Note: the PDK is modified. The flow below ran on IHP SG13G2 with a modified .lib file, in which the cells' delays, pin capacitances and power were randomly rescaled. The results are therefore not those of the original IHP SG13G2. The other PDK files (.lef, .gds, wire RC) are unchanged.

==> src/rtl/evt_counter_pkg.sv <==
// Shared types and defaults for the multi-channel event counter and its readout consumers.
package evt_counter_pkg;

    typedef enum logic {
        CNT_WRAP = 1'b0,
        CNT_SAT  = 1'b1
    } count_mode_e;

    typedef enum logic {
        TRIG_LEVEL = 1'b0,
        TRIG_EDGE  = 1'b1
    } trig_mode_e;

    localparam int unsigned DEF_NUM_CH    = 4;
    localparam int unsigned DEF_WIDTH     = 27;
    localparam int unsigned DEF_MAX_COUNT = 100_000_000;

    // True when a counter of w bits can hold every value 0..max_count-1.
    function automatic bit width_fits(input int unsigned w, input longint unsigned max_count);
        if (w >= 64) begin
            return 1'b1;
        end
        return ((64'd1 << w) >= max_count);
    endfunction

    function automatic count_mode_e to_count_mode(input int unsigned saturate);
        return (saturate != 0) ? CNT_SAT : CNT_WRAP;
    endfunction

    function automatic trig_mode_e to_trig_mode(input int unsigned edge_mode);
        return (edge_mode != 0) ? TRIG_EDGE : TRIG_LEVEL;
    endfunction

endpackage

==> src/rtl/evt_counter_ch.sv <==
// One counter channel: optional rising-edge qualification, modulo/saturating count,
// terminal-count pulse and sticky overflow.
module evt_counter_ch
    import evt_counter_pkg::*;
#(
    parameter int unsigned WIDTH     = DEF_WIDTH,
    parameter int unsigned MAX_COUNT = DEF_MAX_COUNT,
    parameter count_mode_e CNT_MODE  = CNT_WRAP,
    parameter trig_mode_e  TRIG_MODE = TRIG_LEVEL
) (
    input  logic             clk_in,
    input  logic             rst_n_in,
    input  logic             en_in,
    input  logic             evt_in,
    input  logic             clr_in,
    output logic [WIDTH-1:0] count_out,
    output logic             tc_out,
    output logic             ovf_out
);

    localparam logic [WIDTH-1:0] LP_LAST = WIDTH'(MAX_COUNT - 1);

    logic             r_evt_d;
    logic [WIDTH-1:0] r_count;
    logic             r_tc;
    logic             r_ovf;

    logic             w_qual;
    logic             w_inc;
    logic             w_at_last;
    logic [WIDTH-1:0] w_count_p1;

    always_comb begin
        w_qual = (TRIG_MODE == TRIG_EDGE) ? (evt_in & ~r_evt_d) : evt_in;
    end

    assign w_inc      = en_in & w_qual;
    assign w_at_last  = (r_count == LP_LAST);
    assign w_count_p1 = r_count + WIDTH'(1);

    // Edge history tracks evt_in every cycle so edges seen while disabled or cleared are consumed.
    always_ff @(posedge clk_in or negedge rst_n_in) begin
        if (!rst_n_in) begin
            r_evt_d <= 1'b0;
            r_count <= '0;
            r_tc    <= 1'b0;
            r_ovf   <= 1'b0;
        end else begin
            r_evt_d <= evt_in;
            r_tc    <= 1'b0;
            if (clr_in) begin
                r_count <= '0;
                r_ovf   <= 1'b0;
            end else if (w_inc) begin
                if (w_at_last) begin
                    r_ovf <= 1'b1;
                    if (CNT_MODE == CNT_WRAP) begin
                        r_count <= '0;
                        r_tc    <= 1'b1;
                    end
                end else begin
                    r_count <= w_count_p1;
                    if ((CNT_MODE == CNT_SAT) && (w_count_p1 == LP_LAST)) begin
                        r_tc <= 1'b1;
                    end
                end
            end
        end
    end

    assign count_out = r_count;
    assign tc_out    = r_tc;
    assign ovf_out   = r_ovf;

endmodule

==> src/rtl/multi_evt_counter.sv <==
// N-channel event counter with global enable and coherent all-channel snapshot;
// per-channel counting lives in evt_counter_ch.
module multi_evt_counter
    import evt_counter_pkg::*;
#(
    parameter int unsigned NUM_CH    = DEF_NUM_CH,
    parameter int unsigned WIDTH     = DEF_WIDTH,
    parameter int unsigned MAX_COUNT = DEF_MAX_COUNT,
    parameter int unsigned SATURATE  = 0,
    parameter int unsigned EDGE_MODE = 0
) (
    input  logic                         clk_in,
    input  logic                         rst_n_in,
    input  logic                         en_in,
    input  logic [NUM_CH-1:0]            evt_in,
    input  logic [NUM_CH-1:0]            clr_in,
    input  logic                         snap_in,
    output logic [NUM_CH-1:0][WIDTH-1:0] count_out,
    output logic [NUM_CH-1:0][WIDTH-1:0] snap_out,
    output logic                         snap_valid_out,
    output logic [NUM_CH-1:0]            tc_out,
    output logic [NUM_CH-1:0]            ovf_out
);

    localparam count_mode_e LP_CNT_MODE  = to_count_mode(SATURATE);
    localparam trig_mode_e  LP_TRIG_MODE = to_trig_mode(EDGE_MODE);

    if (!width_fits(WIDTH, longint'(MAX_COUNT))) begin : g_bad_width
        $error("multi_evt_counter: WIDTH too small to hold MAX_COUNT-1");
    end
    if (MAX_COUNT < 2) begin : g_bad_max
        $error("multi_evt_counter: MAX_COUNT must be at least 2");
    end
    if (NUM_CH < 1) begin : g_bad_ch
        $error("multi_evt_counter: NUM_CH must be at least 1");
    end

    logic [NUM_CH-1:0][WIDTH-1:0] w_count;
    logic [NUM_CH-1:0]            w_tc;
    logic [NUM_CH-1:0]            w_ovf;

    logic [NUM_CH-1:0][WIDTH-1:0] r_snap;
    logic                         r_snap_valid;

    for (genvar g = 0; g < NUM_CH; g++) begin : g_ch
        evt_counter_ch #(
            .WIDTH     (WIDTH),
            .MAX_COUNT (MAX_COUNT),
            .CNT_MODE  (LP_CNT_MODE),
            .TRIG_MODE (LP_TRIG_MODE)
        ) u_ch (
            .clk_in    (clk_in),
            .rst_n_in  (rst_n_in),
            .en_in     (en_in),
            .evt_in    (evt_in[g]),
            .clr_in    (clr_in[g]),
            .count_out (w_count[g]),
            .tc_out    (w_tc[g]),
            .ovf_out   (w_ovf[g])
        );
    end

    // Capture from the registered counts, so the snapshot holds pre-increment/pre-clear values.
    always_ff @(posedge clk_in or negedge rst_n_in) begin
        if (!rst_n_in) begin
            r_snap       <= '0;
            r_snap_valid <= 1'b0;
        end else begin
            r_snap_valid <= snap_in;
            if (snap_in) begin
                r_snap <= w_count;
            end
        end
    end

    assign count_out      = w_count;
    assign snap_out       = r_snap;
    assign snap_valid_out = r_snap_valid;
    assign tc_out         = w_tc;
    assign ovf_out        = w_ovf;

endmodule

==> config.mk <==
export PLATFORM = ihp-sg13g2
export DESIGN_NAME = multi_evt_counter
export DESIGN_NICKNAME = d
export VERILOG_FILES = /design/src/rtl/evt_counter_pkg.sv /design/src/rtl/evt_counter_ch.sv /design/src/rtl/multi_evt_counter.sv
export SDC_FILE = /design/constraint.sdc
export NUM_CORES = 1
export LEC_CHECK = 0
export ABC_AREA = 1
export BUFFER_PORTS_ARGS = -buffer_cell sg13g2_buf_2
export CAP_MARGIN = 0
export CORE_MARGIN = 30
export CORE_UTILIZATION = 60
export CTS_CLUSTER_DIAMETER = 30
export CTS_CLUSTER_SIZE = 5
export DETAILED_ROUTE_END_ITERATION = 8
export LIB_FILES = /design/modified/sg13g2_stdcell_typ_1p20V_25C.lib
export PLACE_DENSITY_LB_ADDON = 0.12
export SKIP_CTS_REPAIR_TIMING = 1
export SLEW_MARGIN = 20
export SYNTH_ARGS = -nofsm -noshare
export SYNTH_HDL_FRONTEND = slang
export SYNTH_HIERARCHICAL = 1
export SYNTH_SLANG_ARGS = --single-unit
==> constraint.sdc <==
create_clock -name clk_in -period 2.4 [get_ports clk_in]
set_input_delay 0.48 -clock clk_in [delete_from_list [all_inputs] [get_ports clk_in]]
set_output_delay 0.48 -clock clk_in [all_outputs]
set_load 0.05 [all_outputs]
==> ihp-sg13g2_excerpts/config.mk <==
# Some lines of ihp-sg13g2/config.mk
# A value set with ?= is a default, which the design's own settings replace.
export DONT_USE_CELLS += \
sg13g2_lgcp_1 \
sg13g2_sighold \
sg13g2_slgcp_1 \
sg13g2_dfrbp_2
export IO_PLACER_V ?= Metal2
export IO_PLACER_H ?= Metal3
export MIN_ROUTING_LAYER    ?= Metal2
export MAX_ROUTING_LAYER    ?= Metal5
==> ihp-sg13g2_excerpts/tech.lef <==
# Some lines of ihp-sg13g2/lef/sg13g2_tech.lef
LAYER Metal2
  TYPE ROUTING ;
  DIRECTION VERTICAL ;
  PITCH 0.48 ;
  WIDTH 0.20 ;
END Metal2
LAYER Metal3
  TYPE ROUTING ;
  DIRECTION HORIZONTAL ;
  PITCH 0.42 ;
  WIDTH 0.20 ;
END Metal3
LAYER Metal4
  TYPE ROUTING ;
  DIRECTION VERTICAL ;
  PITCH 0.48 ;
  WIDTH 0.20 ;
END Metal4
LAYER Metal5
  TYPE ROUTING ;
  DIRECTION HORIZONTAL ;
  PITCH 0.42 ;
  WIDTH 0.20 ;
END Metal5
# Some lines of ihp-sg13g2/lef/sg13g2_stdcell.lef
SITE CoreSite
  CLASS CORE ;
  SIZE 0.48 BY 3.78 ;
END CoreSite
==> ihp-sg13g2_excerpts/setRC.tcl <==
# Some lines of ihp-sg13g2/setRC.tcl
# Resistance in kohm and capacitance in pF, per um of wire. Final timing uses extracted values instead.
set_layer_rc -layer Metal2 -resistance 2.53519E-03 -capacitance 1.69121E-04
set_layer_rc -layer Metal3 -resistance 1.54329E-03 -capacitance 1.82832E-04
set_layer_rc -layer Metal4 -resistance 6.31424E-04 -capacitance 1.66454E-04
set_layer_rc -layer Metal5 -resistance 6.84051E-04 -capacitance 8.57431E-05
set_wire_rc -signal -resistance 2.07259E-03 -capacitance 1.73072E-04
set_wire_rc -clock -resistance 2.48603E-03 -capacitance 1.44812E-04
==> ihp-sg13g2_excerpts/modified/cells.lib <==
/* modified .lib (not the original values) */
/* Excerpt of the modified library that the flow read. Cells: for some kinds of gate, the type with
   the most instances after synthesis (run 1). It also covers part of the worst setup path after
   layout (run 1). Delay tables are given for some arcs of that path, cut to the rows and columns
   near its slews and loads. The other tables are samples, cut to their first index points.
   Everything else is left out. */
/* /design/modified/sg13g2_stdcell_typ_1p20V_25C.lib (modified) */
library (sg13g2_stdcell_typ_1p20V_25C) {
  delay_model : table_lookup;
  capacitive_load_unit (1,pf);
  leakage_power_unit : "1pW";
  time_unit : "1ns";
  voltage_unit : "1V";
  input_threshold_pct_fall : 50;
  input_threshold_pct_rise : 50;
  nom_voltage : 1.2;
  output_threshold_pct_fall : 50;
  output_threshold_pct_rise : 50;
  slew_lower_threshold_pct_fall : 20;
  slew_lower_threshold_pct_rise : 20;
  slew_upper_threshold_pct_fall : 80;
  slew_upper_threshold_pct_rise : 80;
  power_lut_template (POWER_7x7ds1) {
    variable_1 : input_transition_time;
    variable_2 : total_output_net_capacitance;
  }
  lu_table_template (TIMING_DELAY_7x7ds1) {
    variable_1 : input_net_transition;
    variable_2 : total_output_net_capacitance;
  }
  power_lut_template (passive_POWER_7x1ds1) {
    variable_1 : input_transition_time;
  }
  cell (sg13g2_a21oi_1) {
    area : 9.072;
    cell_leakage_power : 178.584;
    pin (Y) {
      direction : "output";
      function : "!((A1*A2)+B1)";
      max_capacitance : 0.3;
      timing () {
        related_pin : "A1";
        timing_sense : negative_unate;
        timing_type : combinational;
        cell_rise (TIMING_DELAY_7x7ds1) {
          index_1 ("0.0186, 0.0966, 0.174");
          index_2 ("0.001, 0.0234");
          values ( \
            "0.0713035, 0.271629", \
            "0.110425, 0.320966", \
            "0.13184, 0.362447" \
          );
        }
      }
    }
    pin (A1) {
      direction : "input";
      capacitance : 0.00298378;
    }
    pin (A2) {
      direction : "input";
      capacitance : 0.003019;
    }
    pin (B1) {
      direction : "input";
      capacitance : 0.00284951;
    }
  }
  cell (sg13g2_and2_1) {
    area : 9.072;
    cell_leakage_power : 228.433;
    pin (X) {
      direction : "output";
      function : "(A*B)";
      max_capacitance : 0.3;
      timing () {
        related_pin : "A";
        timing_sense : positive_unate;
        timing_type : combinational;
        cell_rise (TIMING_DELAY_7x7ds1) {
          index_1 ("0.0186, 0.0966, 0.174");
          index_2 ("0.001, 0.0234");
          values ( \
            "0.130606, 0.266112", \
            "0.19402, 0.331443", \
            "0.235634, 0.374684" \
          );
        }
      }
    }
    pin (A) {
      direction : "input";
      capacitance : 0.00289852;
    }
    pin (B) {
      direction : "input";
      capacitance : 0.00289118;
    }
  }
  cell (sg13g2_buf_4) {
    area : 14.5152;
    cell_leakage_power : 607.237;
    pin (X) {
      direction : "output";
      function : "A";
      max_capacitance : 1.2;
      timing () {
        related_pin : "A";
        timing_sense : positive_unate;
        timing_type : combinational;
        cell_rise (TIMING_DELAY_7x7ds1) {
          index_1 ("0.0186, 0.0966, 0.174");
          index_2 ("0.001, 0.0936, 0.156");
          values ( \
            "0.0843266, 0.174302, 0.226688", \
            "0.133949, 0.225331, 0.277445", \
            "0.169062, 0.263387, 0.3153" \
          );
        }
      }
    }
    pin (A) {
      direction : "input";
      capacitance : 0.00410939;
    }
  }
  cell (sg13g2_dfrbpq_1) {
    area : 48.9888;
    cell_leakage_power : 862.772;
    pin (Q) {
      direction : "output";
      function : "IQ";
      max_capacitance : 0.3;
      timing () {
        related_pin : "CLK";
        timing_sense : non_unate;
        timing_type : rising_edge;
        cell_rise (TIMING_DELAY_7x7ds1) {
          index_1 ("0.0186, 0.0966");
          index_2 ("0.0234, 0.039");
          values ( \
            "0.288023, 0.344334", \
            "0.337613, 0.394074" \
          );
        }
      }
    }
    pin (CLK) {
      direction : "input";
      capacitance : 0.00354519;
      internal_power () {
        rise_power (passive_POWER_7x1ds1) {
          index_1 ("0.0186, 0.0966, 0.174");
          values ( \
            "0.00950025, 0.00916803, 0.00919073" \
          );
        }
      }
    }
    pin (D) {
      direction : "input";
      capacitance : 0.00181711;
    }
    pin (RESET_B) {
      direction : "input";
      capacitance : 0.00651092;
    }
    ff (IQ,IQN) {
      clear : "RESET_B'";
      clocked_on : "CLK";
      next_state : "D";
    }
  }
  cell (sg13g2_inv_1) {
    area : 5.4432;
    cell_leakage_power : 73.7137;
    pin (Y) {
      direction : "output";
      function : "!(A)";
      max_capacitance : 0.3;
      timing () {
        related_pin : "A";
        timing_sense : negative_unate;
        timing_type : combinational;
        cell_rise (TIMING_DELAY_7x7ds1) {
          index_1 ("0.0186, 0.0966");
          index_2 ("0.001, 0.0234, 0.039");
          values ( \
            "0.0304358, 0.125647, 0.189643", \
            "0.0589534, 0.188521, 0.255066" \
          );
        }
      }
    }
    pin (A) {
      direction : "input";
      capacitance : 0.00275275;
    }
  }
  cell (sg13g2_nand2_1) {
    area : 7.2576;
    cell_leakage_power : 144.617;
    pin (Y) {
      direction : "output";
      function : "!(A*B)";
      max_capacitance : 0.3;
      internal_power () {
        related_pin : "B";
        rise_power (POWER_7x7ds1) {
          index_1 ("0.0186, 0.0966, 0.174");
          index_2 ("0.001, 0.0234");
          values ( \
            "0.00186061, 0.00200133", \
            "0.0017151, 0.00187149", \
            "0.00182606, 0.00181267" \
          );
        }
      }
    }
    pin (A) {
      direction : "input";
      capacitance : 0.0026262;
    }
    pin (B) {
      direction : "input";
      capacitance : 0.00271009;
    }
  }
  cell (sg13g2_nand2_2) {
    area : 10.8864;
    pin (Y) {
      direction : "output";
      function : "!(A*B)";
      max_capacitance : 0.6;
      timing () {
        related_pin : "A";
        timing_sense : negative_unate;
        timing_type : combinational;
        cell_fall (TIMING_DELAY_7x7ds1) {
          index_1 ("0.0966, 0.174, 0.3294");
          index_2 ("0.001, 0.0468");
          values ( \
            "0.0817559, 0.285407", \
            "0.101572, 0.345816", \
            "0.128244, 0.440861" \
          );
        }
      }
      timing () {
        related_pin : "B";
        timing_sense : negative_unate;
        timing_type : combinational;
        cell_fall (TIMING_DELAY_7x7ds1) {
          index_1 ("0.0186, 0.0966, 0.174, 0.3294");
          index_2 ("0.001, 0.0468, 0.078");
          values ( \
            "0.0563469, 0.223751, 0.335457", \
            "0.0963572, 0.285857, 0.398766", \
            "0.11882, 0.338861, 0.456886", \
            "0.146895, 0.425882, 0.558074" \
          );
        }
      }
    }
    pin (A) {
      direction : "input";
      capacitance : 0.00508837;
    }
    pin (B) {
      direction : "input";
      capacitance : 0.00519895;
    }
  }
  cell (sg13g2_nor2_1) {
    area : 7.2576;
    cell_leakage_power : 156.725;
    pin (Y) {
      direction : "output";
      function : "!(A+B)";
      max_capacitance : 0.3;
      timing () {
        related_pin : "B";
        timing_sense : negative_unate;
        timing_type : combinational;
        cell_fall (TIMING_DELAY_7x7ds1) {
          index_1 ("0.174, 0.3294");
          index_2 ("0.001, 0.0234");
          values ( \
            "0.0730884, 0.20657", \
            "0.0922847, 0.275449" \
          );
        }
      }
      internal_power () {
        related_pin : "B";
        rise_power (POWER_7x7ds1) {
          index_1 ("0.0186, 0.0966");
          index_2 ("0.001, 0.0234, 0.039");
          values ( \
            "0.0019538, 0.00231924, 0.00232143", \
            "0.00188083, 0.00209769, 0.00212875" \
          );
        }
      }
    }
    pin (A) {
      direction : "input";
      capacitance : 0.00279743;
    }
    pin (B) {
      direction : "input";
      capacitance : 0.00268554;
    }
  }
  cell (sg13g2_nor2_2) {
    area : 10.8864;
    pin (Y) {
      direction : "output";
      function : "!(A+B)";
      max_capacitance : 0.3;
      timing () {
        related_pin : "B";
        timing_sense : negative_unate;
        timing_type : combinational;
        cell_rise (TIMING_DELAY_7x7ds1) {
          index_1 ("0.0966, 0.174");
          index_2 ("0.001, 0.0234");
          values ( \
            "0.0691238, 0.178544", \
            "0.0832756, 0.216561" \
          );
        }
      }
    }
    pin (A) {
      direction : "input";
      capacitance : 0.00533905;
    }
    pin (B) {
      direction : "input";
      capacitance : 0.00515597;
    }
  }
  cell (sg13g2_nor3_1) {
    area : 9.072;
    pin (Y) {
      direction : "output";
      function : "!(A+B+C)";
      max_capacitance : 0.3;
      timing () {
        related_pin : "C";
        timing_sense : negative_unate;
        timing_type : combinational;
        cell_rise (TIMING_DELAY_7x7ds1) {
          index_1 ("0.0186, 0.0966, 0.174, 0.3294");
          index_2 ("0.001, 0.0234");
          values ( \
            "0.0736598, 0.34291", \
            "0.107104, 0.382329", \
            "0.129173, 0.422967", \
            "0.160036, 0.503118" \
          );
        }
      }
    }
    pin (A) {
      direction : "input";
      capacitance : 0.0027701;
    }
    pin (B) {
      direction : "input";
      capacitance : 0.00278048;
    }
    pin (C) {
      direction : "input";
      capacitance : 0.00266686;
    }
  }
  cell (sg13g2_nor3_2) {
    area : 16.3296;
    pin (Y) {
      direction : "output";
      function : "!(A+B+C)";
      max_capacitance : 0.6;
      timing () {
        related_pin : "B";
        timing_sense : negative_unate;
        timing_type : combinational;
        cell_rise (TIMING_DELAY_7x7ds1) {
          index_1 ("0.174, 0.3294, 0.6408");
          index_2 ("0.001, 0.0468");
          values ( \
            "0.139099, 0.435065", \
            "0.163235, 0.502066", \
            "0.19358, 0.615162" \
          );
        }
      }
    }
    pin (A) {
      direction : "input";
      capacitance : 0.00529891;
    }
    pin (B) {
      direction : "input";
      capacitance : 0.00529166;
    }
    pin (C) {
      direction : "input";
      capacitance : 0.0051261;
    }
  }
  cell (sg13g2_o21ai_1) {
    area : 9.072;
    cell_leakage_power : 265.944;
    pin (Y) {
      direction : "output";
      function : "!((A1+A2)*B1)";
      max_capacitance : 0.3;
      timing () {
        related_pin : "A1";
        timing_sense : negative_unate;
        timing_type : combinational;
        cell_rise (TIMING_DELAY_7x7ds1) {
          index_1 ("0.0186, 0.0966, 0.174");
          index_2 ("0.001, 0.0234");
          values ( \
            "0.098257, 0.328732", \
            "0.140162, 0.376367", \
            "0.167409, 0.417135" \
          );
        }
      }
    }
    pin (A1) {
      direction : "input";
      capacitance : 0.00343898;
    }
    pin (A2) {
      direction : "input";
      capacitance : 0.00340741;
    }
    pin (B1) {
      direction : "input";
      capacitance : 0.00327382;
    }
  }
  cell (sg13g2_xnor2_1) {
    area : 14.5152;
    cell_leakage_power : 449.912;
    pin (Y) {
      direction : "output";
      function : "!(A^B)";
      max_capacitance : 0.3;
      timing () {
        related_pin : "A";
        timing_sense : non_unate;
        timing_type : combinational;
        cell_rise (TIMING_DELAY_7x7ds1) {
          index_1 ("0.0186, 0.0966");
          index_2 ("0.001, 0.0234");
          values ( \
            "0.0652753, 0.223698", \
            "0.0983254, 0.2623" \
          );
        }
      }
    }
    pin (A) {
      direction : "input";
      capacitance : 0.00674615;
    }
    pin (B) {
      direction : "input";
      capacitance : 0.00610597;
    }
  }
}
(results with the modified .lib)
# ---- Yosys cells after proc, flatten, opt, wreduce, memory -nomap -nowiden
# Cells that the tools add are included.
# Widths: inputs -> output; s select.
dict set report word_totals {
  regBits 225
}
dict set report classes {
  addsub 4
  eq_ne 4
  mux 36
  n_bitwise 4
  reduce_logical 12
}
# cell n
set op_table {}
lappend op_table {{$mux 27} 12}
lappend op_table {{$add 27x1->27 const B} 4}
lappend op_table {{$eq 27x27->1 const B} 4}
lappend op_table {{$mux 1} 24}
lappend op_table {{$reduce_bool 2->1} 8}
lappend op_table {{$reduce_and 2->1} 4}
lappend op_table {{$and 1x1->1} 4}

# ---- Longest topological paths before layout
# Gate-level depths: netlist (run 1).
dict set report logic_depth {
  word_depth 4
  depth_mapped 10
  mapped_depth_nobuf 10
}

# ---- By module
# The synthesis (run 1) kept the hierarchy.
# mod n_inst cells_each area_per_inst_um2 seq_area_each_um2
set by_module_without_submodules {}
lappend by_module_without_submodules {evt_counter_ch 4 194 2817.8 1420.7}
lappend by_module_without_submodules {multi_evt_counter 1 457 8239.2 5339.8}

# ---- Worst setup path before layout (run 1)
# Ideal clock, no wire load.
dict set report synth_path {
  kind {reg-to-reg}
  from {reg g_ch[2].u_ch.r_count[8]}
  to {reg g_ch[2].u_ch.r_count[24]}
  setup_time_ns 0.184
  arrival_ns 1.703
  required_time_ns 2.216
  setup_slack_ns 0.512
  path_stages_with_launch 9
  path_buffers 0
  synth_period_minus_slack_ns 1.888
  path_cell_list {dfrbpq_1 nand2_1 nor2_2 nand2_2 nor3_2 nand2_2 nor3_1 nor2_1 nor3_1}
}
dict set report synth_between {
  elab_chain_cells 4
  word_cells_on_any_way 5
  cone_classes {add/sub: 1; eq/ne: 1; mux: 3}
}
# element line_no
set synth_lines {}
lappend synth_lines {{start, declared} evt_counter_ch.sv:24} ;# logic [WIDTH-1:0] r_count;
lappend synth_lines {{start signal, assigned} evt_counter_ch.sv:62} ;# r_count <= w_count_p1;
lappend synth_lines {{$add 27x1->27 / $eq 27x27->1 (equally long branches)} {evt_counter_ch.sv:39, evt_counter_ch.sv:38}}
lappend synth_lines {{$mux 27 *} evt_counter_ch.sv:55} ;# if (w_at_last) begin
lappend synth_lines {{$mux 27 *} evt_counter_ch.sv:54} ;# end else if (w_inc) begin
lappend synth_lines {{$mux 27 *} evt_counter_ch.sv:51} ;# if (clr_in) begin
# Every way passes the cells marked *; elsewhere a longest branch is shown, timed or not. The select of a mux whose other input is x is not followed.
# A chain may end at the register's enable or synchronous reset.

# ---- Final worst setup path (run 1)
dict set report layout_path {
  from {reg g_ch[2].u_ch.r_count[3]}
  to {reg g_ch[2].u_ch.r_count[23]}
}
# The elaborated chain is that of the path after synthesis.

# ---- The excerpt's cells in the synthesized netlist (run 1)
# lib_cell n area_um2
set synth_cell_usage {}
lappend synth_cell_usage {nor2_1 460 3338.5}
lappend synth_cell_usage {dfrbpq_1 225 11022.5}
lappend synth_cell_usage {nand2_1 104 754.8}
lappend synth_cell_usage {nor3_1 92 834.6}
lappend synth_cell_usage {inv_1 76 413.7}
lappend synth_cell_usage {nor2_2 48 522.5}
lappend synth_cell_usage {nand2_2 32 348.4}
lappend synth_cell_usage {a21oi_1 24 217.7}
lappend synth_cell_usage {nor3_2 16 261.3}
lappend synth_cell_usage {o21ai_1 16 145.2}
lappend synth_cell_usage {buf_4 8 116.1}
lappend synth_cell_usage {xnor2_1 8 116.1}
lappend synth_cell_usage {and2_1 4 36.3}
lappend synth_cell_usage {{other types (14)} 120 1382.6}
lappend synth_cell_usage {{all cells} 1233 19510.2}

# ---- Slew, load and delay along the final worst setup path (run 1)
# Extracted parasitics: loads include the wires, and delays are computed at the effective capacitance, not at the whole load.
dict set report layout_launch {
  kind {reg-to-reg}
  launch_clock_arrival_ns 0.4986
}
# lib_cell pins edge_in_out wire_delay_in_ns input_transition_ns output_load_pF cell_delay_ns t_out_ns
set layout_arcs {}
lappend layout_arcs {dfrbpq_1 {CLK -> Q} {rise -> rise} 0.0000 0.0264 0.0248 0.2980 0.7966}
lappend layout_arcs {nand2_2 {B -> Y} {rise -> fall} 0.0002 0.1387 0.0109 0.1530 0.9498}
lappend layout_arcs {nor2_2 {B -> Y} {fall -> rise} 0.0001 0.1038 0.0121 0.1256 1.0754}
lappend layout_arcs {nand2_2 {A -> Y} {rise -> fall} 0.0002 0.1040 0.0388 0.2542 1.3299}
lappend layout_arcs {nor3_2 {B -> Y} {fall -> rise} 0.0006 0.2290 0.0188 0.2684 1.5989}
lappend layout_arcs {nand2_2 {A -> Y} {rise -> fall} 0.0002 0.2217 0.0325 0.2914 1.8906}
lappend layout_arcs {nor3_1 {C -> Y} {fall -> rise} 0.0006 0.2413 0.0080 0.2405 2.1317}
lappend layout_arcs {nor2_1 {B -> Y} {rise -> fall} 0.0001 0.2161 0.0033 0.0936 2.2253}
lappend layout_arcs {nor3_1 {C -> Y} {fall -> rise} 0.0000 0.0675 0.0032 0.1209 2.3462}
dict set report layout_capture {
  arrival_ns 2.3463
  required_time_ns 2.7098
  setup_slack_ns 0.3635
}

(results with the modified .lib)
==> impl_table.tex, run 1 <==
\begin{tabular}{lr}
\hline
Metric & Value \\
\hline
\multicolumn{2}{l}{\textbf{STA}} \\
Worst hold margin & roughly 250 ps \\
Remaining max-slew budget at the tightest pin & just under 90\% \\
Final period demand of the worst path & between 2000 and 2500 ps \\
Final setup skew & approximately 18 ps \\
Max-slew violation total from the final report & 0 \\
Number of hold violations in the final report & 0 \\
Post-route clock period utilization & between 80\% and 90\% \\
Count of endpoints failing setup in the final report & 0 \\
Maximum clock frequency & roughly 490 MHz \\
Pin slew with the least headroom to its limit & $\sim$330 ps \\
Setup TNS & 0 ps \\
RSZ-0062 raised after global routing & false \\
Max-fanout violation count & 1 \\
\multicolumn{2}{l}{\textbf{Finish}} \\
Number of inserted diodes & 0 \\
Ratio of cells with drive above 1 in the final layout & around 28\% \\
Utilization after layout & 81.6\% \\
Cell area after layout & 0.0261 mm2 \\
Number of nets in the final layout & 1642 \\
Commonest cells after routing, fill and taps aside & 460 x nor2\_1, 240 x buf\_2, 225 x dfrbpq\_1 \\
Area delta synth->final & 33.7\% \\
Leading cell type in the layout, fill and taps excluded & nor2\_1 \\
Final Non-Filler Cells & 1669 \\
\multicolumn{2}{l}{\textbf{CTS}} \\
H-tree levels & 4 \\
Clock Tree Root & buf\_8 \\
Worst-Skew Late Latency & 500 ps \\
Largest buffer count on any clock path & 3 \\
Clock buffers created by TritonCTS & 77 \\
CTS sink cnt & around 230 \\
Clock transition at the register clock pins on the worst setup and hold paths after CTS & 30 ps \\
CTS tree & done \\
\multicolumn{2}{l}{\textbf{GRT}} \\
Leftover overflow at the end of global routing & 0 \\
Number of global-route vias before repair & about 9.6k \\
Initial antenna violation count & 0 \\
Global-route wire length before repair & between 60000 and 70000 um \\
Pin count of the biggest net entering global routing & 17 \\
Gr usage total & between 10\% and 20\% \\
\multicolumn{2}{l}{\textbf{Setup path}} \\
Data arrival, critical path & about 2400 ps \\
Required @ worst endpoint & 2710 ps \\
Setup crit start kind & register \\
Most common cell type on the critical path & nand2\_2 \\
Delay-heaviest family, CP & simple AND/OR/NAND/NOR gates \\
Endpoint kind of the worst setup timing path & register \\
Critical path buffer and inverter count & 0 \\
Worst Setup Path Type & reg2reg \\
Highest fanout seen on the critical path & 7 \\
Maximum single-stage delay on the critical path & $\sim$300 ps \\
Cell chain of the critical path & nand2\_2, nor2\_2, nand2\_2, nor3\_2, nand2\_2, nor3\_1, nor2\_1, nor3\_1 \\
CP max-delay cell & dfrbpq\_1 \\
\multicolumn{2}{l}{\textbf{Die}} \\
Top-level I/O count & approximately 240 \\
Chip width & 240 um \\
Tap Count & 0 \\
Number of rows created at floorplan & 47 \\
Die ar. & around 0.058 mm2 \\
Core region area & between 0.03 and 0.04 mm2 \\
Starting utilization of the core area & 61.0\% \\
Die span in y & 240 um \\
\multicolumn{2}{l}{\textbf{Power}} \\
Switching Fraction & around a quarter \\
Leakage power total & approximately 900 nW \\
Largest voltage drop on the vdd net & $\sim$7 mV \\
Net Switching & 2.48 mW \\
Share of power burned in combinational logic & approximately 5.6\% \\
Sequential fraction of design power & a little over two fifths \\
Share of power burned in the clock network & slightly above 50\% \\
Internal cell power & 8.02 mW \\
Power Dens Cells & about 400 mW/mm2 \\
\multicolumn{2}{l}{\textbf{Route}} \\
Wire length per cell & between 20 and 30 um \\
Iteration count of the initial detailed-routing pass & 5 \\
Number of violations reported at the end of detailed-routing iteration 0 & between 500 and 600 \\
Via count normalized by instance count & $\sim$5.7 \\
Total Wirelength & roughly 46000 um \\
DRC violations left & 0 \\
Via count of the routed design & 9532 \\
Number of nets still failing antenna checks after routing & 0 \\
\multicolumn{2}{l}{\textbf{Synthesis}} \\
Synthesized cell area & 0.0195 mm2 \\
Number of nets produced by synthesis & $\sim$1.2k \\
Yosys warnings & 7 \\
Seq cells post-synth & 225 \\
Mean area per synthesized cell & 15.8 um2 \\
Cell variety after synth & 27 \\
Cells after Synth & between 1k and 1.5k \\
Sequential share of the synthesized area & $\sim$56\% \\
\multicolumn{2}{l}{\textbf{Place}} \\
Dpl cell area & about 0.022 mm2 \\
Weighted congestion at the end of routability-driven global placement & about 0.56 \\
Post-DP HPWL & about 35000 um \\
I/O Buffers & 236 \\
Total instance count after detailed placement & between 1.5k and 2k \\
\multicolumn{2}{l}{\textbf{Run}} \\
Max Cap Viol & 0 \\
\multicolumn{2}{l}{\textbf{Outcome}} \\
Violations in the final reports & fanout limit \\
Status & complete, but fails checks \\
\multicolumn{2}{l}{\textbf{Min path}} \\
Min-delay worst type & in2reg \\
\hline
\end{tabular}
-- synthesized netlist by cell type (all sizes together) --
cell type | n | area (um2)
nor3 | 108 | 1100
xnor2 | 8 | 116
xor2 | 4 | 58.1
o21ai | 16 | 145
nand3 | 20 | 181
a221oi | 4 | 58.1
nor2 | 508 | 3860
nand2b | 8 | 72.6
dfrbpq | 225 | 11000
inv | 81 | 492
and2 | 4 | 36.3
nand2 | 136 | 1100
a21oi | 24 | 218
nand3b | 4 | 50.8
nor4 | 4 | 43.5
nor2b | 52 | 486
buf | 27 | 470
-- flip-flops by register name, summed over array words and instances (netlist names) --
signal,count
g_ch.u_ch/ovf_out,4
g_ch.u_ch/count_out,108
snap_valid_out,1
g_ch.u_ch/tc_out,4
snap_out,108
-- path summary, 6_finish.rpt --
path,endpoint,startpoint,cells after the start,slack [ps]
min reg2reg,snap_out[75],snap_out[75],2,410
min,g_ch[3].u_ch/count_out[9],clr_in[3],2,250
max,g_ch[2].u_ch/count_out[23],g_ch[2].u_ch/count_out[3],8,360
max in group asynchronous,g_ch[2].u_ch/count_out[26],rst_n_in,5,1130
min in group asynchronous,g_ch[0].u_ch/count_out[4],rst_n_in,2,460
max reg2reg,g_ch[2].u_ch/count_out[23],g_ch[2].u_ch/count_out[3],8,360
-- final cells by class --
class,count,area (um2)
Multi-Input combinational cell,900,7530
Sequential cell,225,11000
Fill cell,1193,5890
Timing Repair Buffer,345,2990
Clock inverter,23,196
Inverter,81,492
Clock buffer,95,3860
-- per-stage QoR --
step | setup WS (ps) | power, mW
finish | 363 | 10.5
global route | 48.1 | 10.8
CTS | 288 | 10.5
detailed placement | 229 | 5.14
global placement | 355 | 5.13
floorplan | 512 | 4.91
-- cells by family (layout without fill, tap and decap cells) --
kind of cell,Yosys count,count (layout),synth area share [%]
and+or+nand+nor,844,844,35.5
AOI/OAI and AO/OA,44,44,2.16
buffers and inverters,108,544,4.93
DFF,225,225,56.5
xor gates and xnor gates,12,12,0.893
-- power by group through the flow --
stage | sequential [mW] | clock [mW] | combinational, mW
after detailed placement | 4.55 | 0 | 0.592
final | 4.52 | 5.39 | 0.592
after floorplan | 4.76 | 0 | 0.152
after CTS | 4.52 | 5.41 | 0.600
after global routing | 4.53 | 5.59 | 0.641
after global placement | 4.55 | 0 | 0.582
-- routing by layer --
layer | share of wire (%) | wire length [um] | up-vias | global-route usage (%)
Metal3 | 41 | 19100 | 280 | 15.5
Metal5 | 0.017 | 8 | - | 0
Metal1 | - | - | 4906 | -
Metal4 | 4.9 | 2250 | 2 | 0.690
Metal2 | 54 | 25000 | 4344 | 26.7
Note: power is estimated with default switching activity, not from simulation.
==> run 2, diff against run 1 <==
Settings changed: CORE_UTILIZATION 60 to 55.
Clock period 2.4 ns to 1.9 ns, I/O delays scaled along.
(results with the modified .lib)
==> impl_table.tex, run 2 (synthesis gave the netlist of run 1 again) <==
\begin{tabular}{lr}
\hline
Metric & Value \\
\hline
\multicolumn{2}{l}{\textbf{Route}} \\
Via count normalized by instance count & 5.48 (was 5.71) \\
Total Wirelength & 47800 um (was 46400 um) \\
Number of nets still failing antenna checks after routing & 0 (unchanged) \\
DRC violations left & 0 (unchanged) \\
Wire length per cell & 26.7 um (was 27.8 um) \\
Via count of the routed design & 9819 (was 9532) \\
Iteration count of the initial detailed-routing pass & 4 (was 5) \\
Number of violations reported at the end of detailed-routing iteration 0 & 527 (was 532) \\
\multicolumn{2}{l}{\textbf{GRT}} \\
Gr usage total & 9.95\% (was 10.4\%) \\
Global-route wire length before repair & 71400 um (was 69900 um) \\
Leftover overflow at the end of global routing & 0 (unchanged) \\
Number of global-route vias before repair & 10.1k (was 9559) \\
Pin count of the biggest net entering global routing & 17 (unchanged) \\
Initial antenna violation count & 0 (unchanged) \\
\multicolumn{2}{l}{\textbf{Power}} \\
Internal cell power & 10.2 mW (was 8.02 mW) \\
Leakage power total & 1030 nW (was 915 nW) \\
Sequential fraction of design power & 42.8\% (was 43.0\%) \\
Largest voltage drop on the vdd net & 9.60 mV (was 6.88 mV) \\
Switching Fraction & 23.6\% (about the same) \\
Power Total & 13.3 mW (was 10.5 mW) \\
Net Switching & 3.15 mW (was 2.48 mW) \\
Power Dens Cells & 489 mW/mm2 (was 403 mW/mm2) \\
Share of power burned in combinational logic & 5.7\% (was 5.6\%) \\
Share of power burned in the clock network & 51.5\% (was 51.3\%) \\
\multicolumn{2}{l}{\textbf{STA}} \\
Max-fanout violation count & 1 (unchanged) \\
Maximum clock frequency & 544 MHz (was 491 MHz) \\
Number of hold violations in the final report & 0 (unchanged) \\
RSZ-0062 raised after global routing & true (was false) \\
Final period demand of the worst path & 1840 ps (was 2040 ps) \\
Remaining max-slew budget at the tightest pin & 86.6\% (was 86.7\%) \\
Final setup skew & 5.60 ps (was 18.3 ps) \\
Count of endpoints failing setup in the final report & 0 (unchanged) \\
Worst hold margin & 123 ps (was 247 ps) \\
Pin slew with the least headroom to its limit & 335 ps (about the same) \\
Post-route clock period utilization & 96.8\% (was 84.9\%) \\
Max-slew violation total from the final report & 0 (unchanged) \\
\multicolumn{2}{l}{\textbf{CTS}} \\
Largest buffer count on any clock path & 3 (unchanged) \\
H-tree levels & 4 (unchanged) \\
CTS tree & done (unchanged) \\
CTS sink cnt & 225 (unchanged) \\
Clock Tree Root & buf\_8 (unchanged) \\
Worst-Skew Late Latency & 500 ps (about the same) \\
Clock transition at the register clock pins on the worst setup and hold paths after CTS & 30 ps (about the same) \\
Clock buffers created by TritonCTS & 79 (was 77) \\
\multicolumn{2}{l}{\textbf{Finish}} \\
Leading cell type in the layout, fill and taps excluded & nor2\_1 (unchanged) \\
Number of inserted diodes & 0 (unchanged) \\
Commonest cells after routing, fill and taps aside & 453 x nor2\_1, 252 x buf\_2, 219 x dfrbpq\_1 (was 460 x nor2\_1, 240 x buf\_2, 225 x dfrbpq\_1) \\
Utilization after layout & 78.4\% (was 81.6\%) \\
Area delta synth->final & 39.7\% (was 33.7\%) \\
Final Non-Filler Cells & 1792 (was 1669) \\
Number of nets in the final layout & 1765 (was 1642) \\
Ratio of cells with drive above 1 in the final layout & 29.0\% (was 28.0\%) \\
\multicolumn{2}{l}{\textbf{Setup path}} \\
Setup crit end & g\_ch[0].u\_ch/count\_out[23] (was g\_ch[2].u\_ch/count\_out[23]) \\
Setup crit start kind & register (unchanged) \\
Highest fanout seen on the critical path & 8 (was 7) \\
Data arrival, critical path & 2150 ps (was 2350 ps) \\
Reg-to-reg critical path startpoint & g\_ch[0].u\_ch/count\_out[21] (was g\_ch[2].u\_ch/count\_out[3]) \\
Worst Reg-to-Reg Cells & 8 (unchanged) \\
Flop2flop setup slack & 60 ps (was 360 ps) \\
Worst Setup Path Type & reg2reg (unchanged) \\
Endpoint kind of the worst setup timing path & register (unchanged) \\
Terminus of the critical flop-to-flop path & g\_ch[0].u\_ch/count\_out[23] (was g\_ch[2].u\_ch/count\_out[23]) \\
Required @ worst endpoint & 2210 ps (was 2710 ps) \\
Start point of the critical path & g\_ch[0].u\_ch/count\_out[21] (was g\_ch[2].u\_ch/count\_out[3]) \\
\multicolumn{2}{l}{\textbf{Die}} \\
Top-level I/O count & 237 (unchanged) \\
Die ar. & 0.0617 mm2 (was 0.0578 mm2) \\
Chip width & 248 um (was 240 um) \\
Tap Count & 0 (unchanged) \\
Number of rows created at floorplan & 49 (was 47) \\
Core region area & 0.0348 mm2 (was 0.0320 mm2) \\
Die span in y & 248 um (was 240 um) \\
Starting utilization of the core area & 56.1\% (was 61.0\%) \\
\multicolumn{2}{l}{\textbf{Place}} \\
Weighted congestion at the end of routability-driven global placement & 0.552 (was 0.558) \\
Post-DP HPWL & 36200 um (was 35000 um) \\
Total instance count after detailed placement & 1643 (was 1551) \\
I/O Buffers & 236 (unchanged) \\
\multicolumn{2}{l}{\textbf{Run}} \\
Max Cap Viol & 0 (unchanged) \\
\multicolumn{2}{l}{\textbf{Outcome}} \\
Violations in the final reports & fanout limit (unchanged) \\
Status & complete, but fails checks (unchanged) \\
\multicolumn{2}{l}{\textbf{Min path}} \\
Min-delay worst type & in2reg (unchanged) \\
\hline
\end{tabular}
[run 2: how the worst min path moves through the flow]
stage / end / depth (start not counted) / start / slack (ps)
after floorplan: snap_valid_out / 0 / snap_in / 420
after global placement: snap_out[63] / 2 / snap_out[63] / 400
after detailed placement: snap_out[31] / 2 / snap_out[31] / 400
after CTS: g_ch[0].u_ch/count_out[17] / 2 / clr_in[0] / 80
after global routing: g_ch[0].u_ch/count_out[17] / 2 / clr_in[0] / 70
final: g_ch[0].u_ch/count_out[17] / 2 / clr_in[0] / 120
[run 2: per-layer routing]
layer / vias up / global-route usage [%] / routed length [um]
Metal5: - / 0 / 0
Metal4: 0 / 0.421 / 1560
Metal3: 225 / 15.1 / 20000
Metal2: 4428 / 25.4 / 26300
Metal1: 5166 / - / -
[run 2: critical path, cell delays in order, from the launching register on]
cell      delay (ps)
dfrbpq_1         290
nand2_1          210
nor3_1           220
nand3_1          270
nor3_2           220
nor2_1           110
nor2_2           130
buf_8            140
nor3_1            60
[run 2: through the flow]
step           area [um2]  setup slack, ps  setup TNS (ps)
2_1_floorplan       19500             12.3               0
3_3_place_gp        22800             45.5               0
3_5_place_dp        22800            -30.5           -31.3
4_1_cts             26800            -36.3           -36.3
5_1_grt             27200            -53.3            -433
6_report            27200             61.1               0
[run 2: cell type report]
type,count,area [um2]
flip-flops and latches,225,11000
clock buffers,97,3880
multi-input cells,900,7640
repair buffers,466,3990
clock inverters,23,207
fillers,1434,7510
inverters,81,492
[run 2: power by group through the flow]
stage	logic, mW	registers (mW)	clock network (mW)
6_report	0.765	5.70	6.86
5_1_grt	0.832	5.71	7.14
4_1_cts	0.769	5.70	6.89
3_5_place_dp	0.759	5.74	0
3_3_place_gp	0.749	5.74	0
2_1_floorplan	0.191	6.01	0
==> run 3, diff against run 2 <==
Settings changed: CORE_UTILIZATION 55 to 50, HOLD_SLACK_MARGIN from default to 0.05, REMOVE_ABC_BUFFERS from default to 1.
(results with the modified .lib)
==> impl_table.tex, run 3 (synthesis gave the netlist of run 1 again) <==
\begin{tabular}{lr}
\hline
Metric & Value \\
\hline
\multicolumn{2}{l}{\textbf{STA}} \\
Pin slew with the least headroom to its limit & 361 ps (was 335 ps) \\
Final setup skew & 6.85 ps (was 5.60 ps) \\
Maximum clock frequency & 545 MHz (was 544 MHz) \\
Count of endpoints failing setup in the final report & 0 (unchanged) \\
Post-route clock period utilization & 96.6\% (was 96.8\%) \\
Final period demand of the worst path & 1830 ps (was 1840 ps) \\
Max-slew violation total from the final report & 0 (unchanged) \\
RSZ-0062 raised after global routing & true (unchanged) \\
Number of hold violations in the final report & 0 (unchanged) \\
Remaining max-slew budget at the tightest pin & 85.6\% (was 86.6\%) \\
Max-fanout violation count & 1 (unchanged) \\
\multicolumn{2}{l}{\textbf{CTS}} \\
Clock buffers created by TritonCTS & 83 (was 79) \\
CTS sink cnt & 225 (unchanged) \\
CTS tree & done (unchanged) \\
Worst-Skew Late Latency & 500 ps (about the same) \\
Largest buffer count on any clock path & 3 (unchanged) \\
H-tree levels & 4 (unchanged) \\
Clock transition at the register clock pins on the worst setup and hold paths after CTS & 30 ps (about the same) \\
Clock Tree Root & buf\_8 (unchanged) \\
\multicolumn{2}{l}{\textbf{Place}} \\
Post-DP HPWL & 36300 um (was 36200 um) \\
Weighted congestion at the end of routability-driven global placement & 0.534 (was 0.552) \\
Total instance count after detailed placement & 1667 (was 1643) \\
Dpl cell area & 0.0229 mm2 (was 0.0228 mm2) \\
I/O Buffers & 236 (unchanged) \\
\multicolumn{2}{l}{\textbf{Route}} \\
Iteration count of the initial detailed-routing pass & 4 (unchanged) \\
Number of nets still failing antenna checks after routing & 0 (unchanged) \\
Via count of the routed design & 9856 (was 9819) \\
Via count normalized by instance count & 5.39 (was 5.48) \\
Number of violations reported at the end of detailed-routing iteration 0 & 555 (was 527) \\
Total Wirelength & 48300 um (was 47800 um) \\
Wire length per cell & 26.4 um (was 26.7 um) \\
DRC violations left & 0 (unchanged) \\
\multicolumn{2}{l}{\textbf{Finish}} \\
Area delta synth->final & 44.4\% (was 39.7\%) \\
Ratio of cells with drive above 1 in the final layout & 29.8\% (was 29.0\%) \\
Utilization after layout & 72.7\% (was 78.4\%) \\
Leading cell type in the layout, fill and taps excluded & nor2\_1 (unchanged) \\
Number of nets in the final layout & 1789 (was 1765) \\
Final Non-Filler Cells & 1830 (was 1792) \\
Number of inserted diodes & 0 (unchanged) \\
Filler instances & 1749 (was 1434) \\
Commonest cells after routing, fill and taps aside & 452 x nor2\_1, 256 x buf\_2, 223 x dfrbpq\_1 (was 453 x nor2\_1, 252 x buf\_2, 219 x dfrbpq\_1) \\
Cell area after layout & 0.0282 mm2 (was 0.0272 mm2) \\
\multicolumn{2}{l}{\textbf{Setup path}} \\
Setup crit start kind & register (unchanged) \\
Required @ worst endpoint & 2230 ps (was 2210 ps) \\
Data arrival, critical path & 2160 ps (was 2150 ps) \\
Highest fanout seen on the critical path & 7 (was 8) \\
Flop2flop setup slack & 70 ps (was 60 ps) \\
Endpoint kind of the worst setup timing path & register (unchanged) \\
Worst Setup Path Type & reg2reg (unchanged) \\
\multicolumn{2}{l}{\textbf{Die}} \\
Starting utilization of the core area & 50.3\% (was 56.1\%) \\
Number of rows created at floorplan & 52 (was 49) \\
Top-level I/O count & 237 (unchanged) \\
Die ar. & 0.0663 mm2 (was 0.0617 mm2) \\
Tap Count & 0 (unchanged) \\
Chip width & 258 um (was 248 um) \\
Core region area & 0.0388 mm2 (was 0.0348 mm2) \\
Die span in y & 258 um (was 248 um) \\
\multicolumn{2}{l}{\textbf{Outcome}} \\
Status & complete, but fails checks (unchanged) \\
Violations in the final reports & fanout limit (unchanged) \\
\multicolumn{2}{l}{\textbf{GRT}} \\
Initial antenna violation count & 0 (unchanged) \\
Global-route wire length before repair & 71800 um (was 71400 um) \\
Pin count of the biggest net entering global routing & 17 (unchanged) \\
Number of global-route vias before repair & 10.1k (about the same) \\
Leftover overflow at the end of global routing & 0 (unchanged) \\
Gr usage total & 9.33\% (was 9.95\%) \\
\multicolumn{2}{l}{\textbf{Min path}} \\
Min-delay worst type & in2reg (unchanged) \\
\multicolumn{2}{l}{\textbf{Power}} \\
Leakage power total & 1270 nW (was 1030 nW) \\
Largest voltage drop on the vdd net & 13.1 mV (was 9.60 mV) \\
Power Dens Cells & 511 mW/mm2 (was 489 mW/mm2) \\
\multicolumn{2}{l}{\textbf{Run}} \\
Max Cap Viol & 0 (unchanged) \\
\hline
\end{tabular}
==> run 3: cell types whose count changed in the layout (fill, tap and decap cells not counted), moves of 2 or more <==
cell,delta
buf_1,+14
buf_16,+16
buf_2,+4
buf_4,+7
buf_8,-2
dfrbpq_1,+4
dfrbpq_2,-4
inv_1,-2
inv_2,+2
==> run 3: cell type report <==
type,instances,area (um2),area share (%)
Sequential cell,225,11000,39.1
Multi-Input combinational cell,900,7660,27.2
Clock buffer,116,4650,16.5
Timing Repair Buffer,486,4140,14.7
Inverter,81,495,1.76
Clock inverter,22,196,0.696
==> run 3: worst paths after layout <==
check | cells past startpoint | startpoint | to
hold / removal | 2 | clr_in[1] | g_ch[1].u_ch/count_out[17]
setup reg to reg | 10 | g_ch[0].u_ch/count_out[2] | g_ch[0].u_ch/count_out[20]
min in group asynchronous | 2 | rst_n_in | g_ch[1].u_ch/count_out[24]
setup / recovery | 10 | g_ch[0].u_ch/count_out[2] | g_ch[0].u_ch/count_out[20]
hold reg to reg | 2 | snap_out[49] | snap_out[49]
max in group asynchronous | 3 | rst_n_in | g_ch[2].u_ch/count_out[8]
==> run 3: power breakdown <==
| group | switching [mW] | internal (mW) |
|---|---|---|
| Clock | 2.73 | 5.21 |
| Combinational | 0.601 | 0.164 |
| Sequential | 0.0516 | 5.65 |
==> run 3: critical path, cell delays in order, from the launching register on <==
cell	delay, ps
dfrbpq_2	280
nand2_2	120
nor2_2	90
nand2_2	200
nor2_2	130
buf_1	160
nand2_2	110
nor3_1	190
nor2_1	130
nand2b_1	150
nor2_1	110
==> run 3: stage by stage <==
| stage | total power, mW | worst slack [ps] | hold WS (ps) | setup TNS [ps] |
|---|---|---|---|---|
| final | 14.4 | 65.1 | 149 | 0 |
| after CTS | 14.5 | -61.1 | 118 | -62.7 |
| after detailed placement | 6.50 | -23.9 | 399 | -30.6 |
| after global routing | 14.8 | -94.0 | 121 | -369 |
| after global placement | 6.49 | 3.22 | 394 | 0 |
| after floorplan | 6.16 | 12.3 | 422 | 0 |
==> run 3: per-layer routing <==
| layer | wire [um] | part of all wire (%) | GRT usage [%] | vias to the layer above |
|---|---|---|---|---|
| Metal4 | 1250 | 2.6 | 0.242 | 0 |
| Metal1 | - | - | - | 5215 |
| Metal2 | 26600 | 55 | 23.7 | 4463 |
| Metal3 | 20400 | 42 | 14.4 | 178 |
| Metal5 | 0 | 0 | 0 | - |
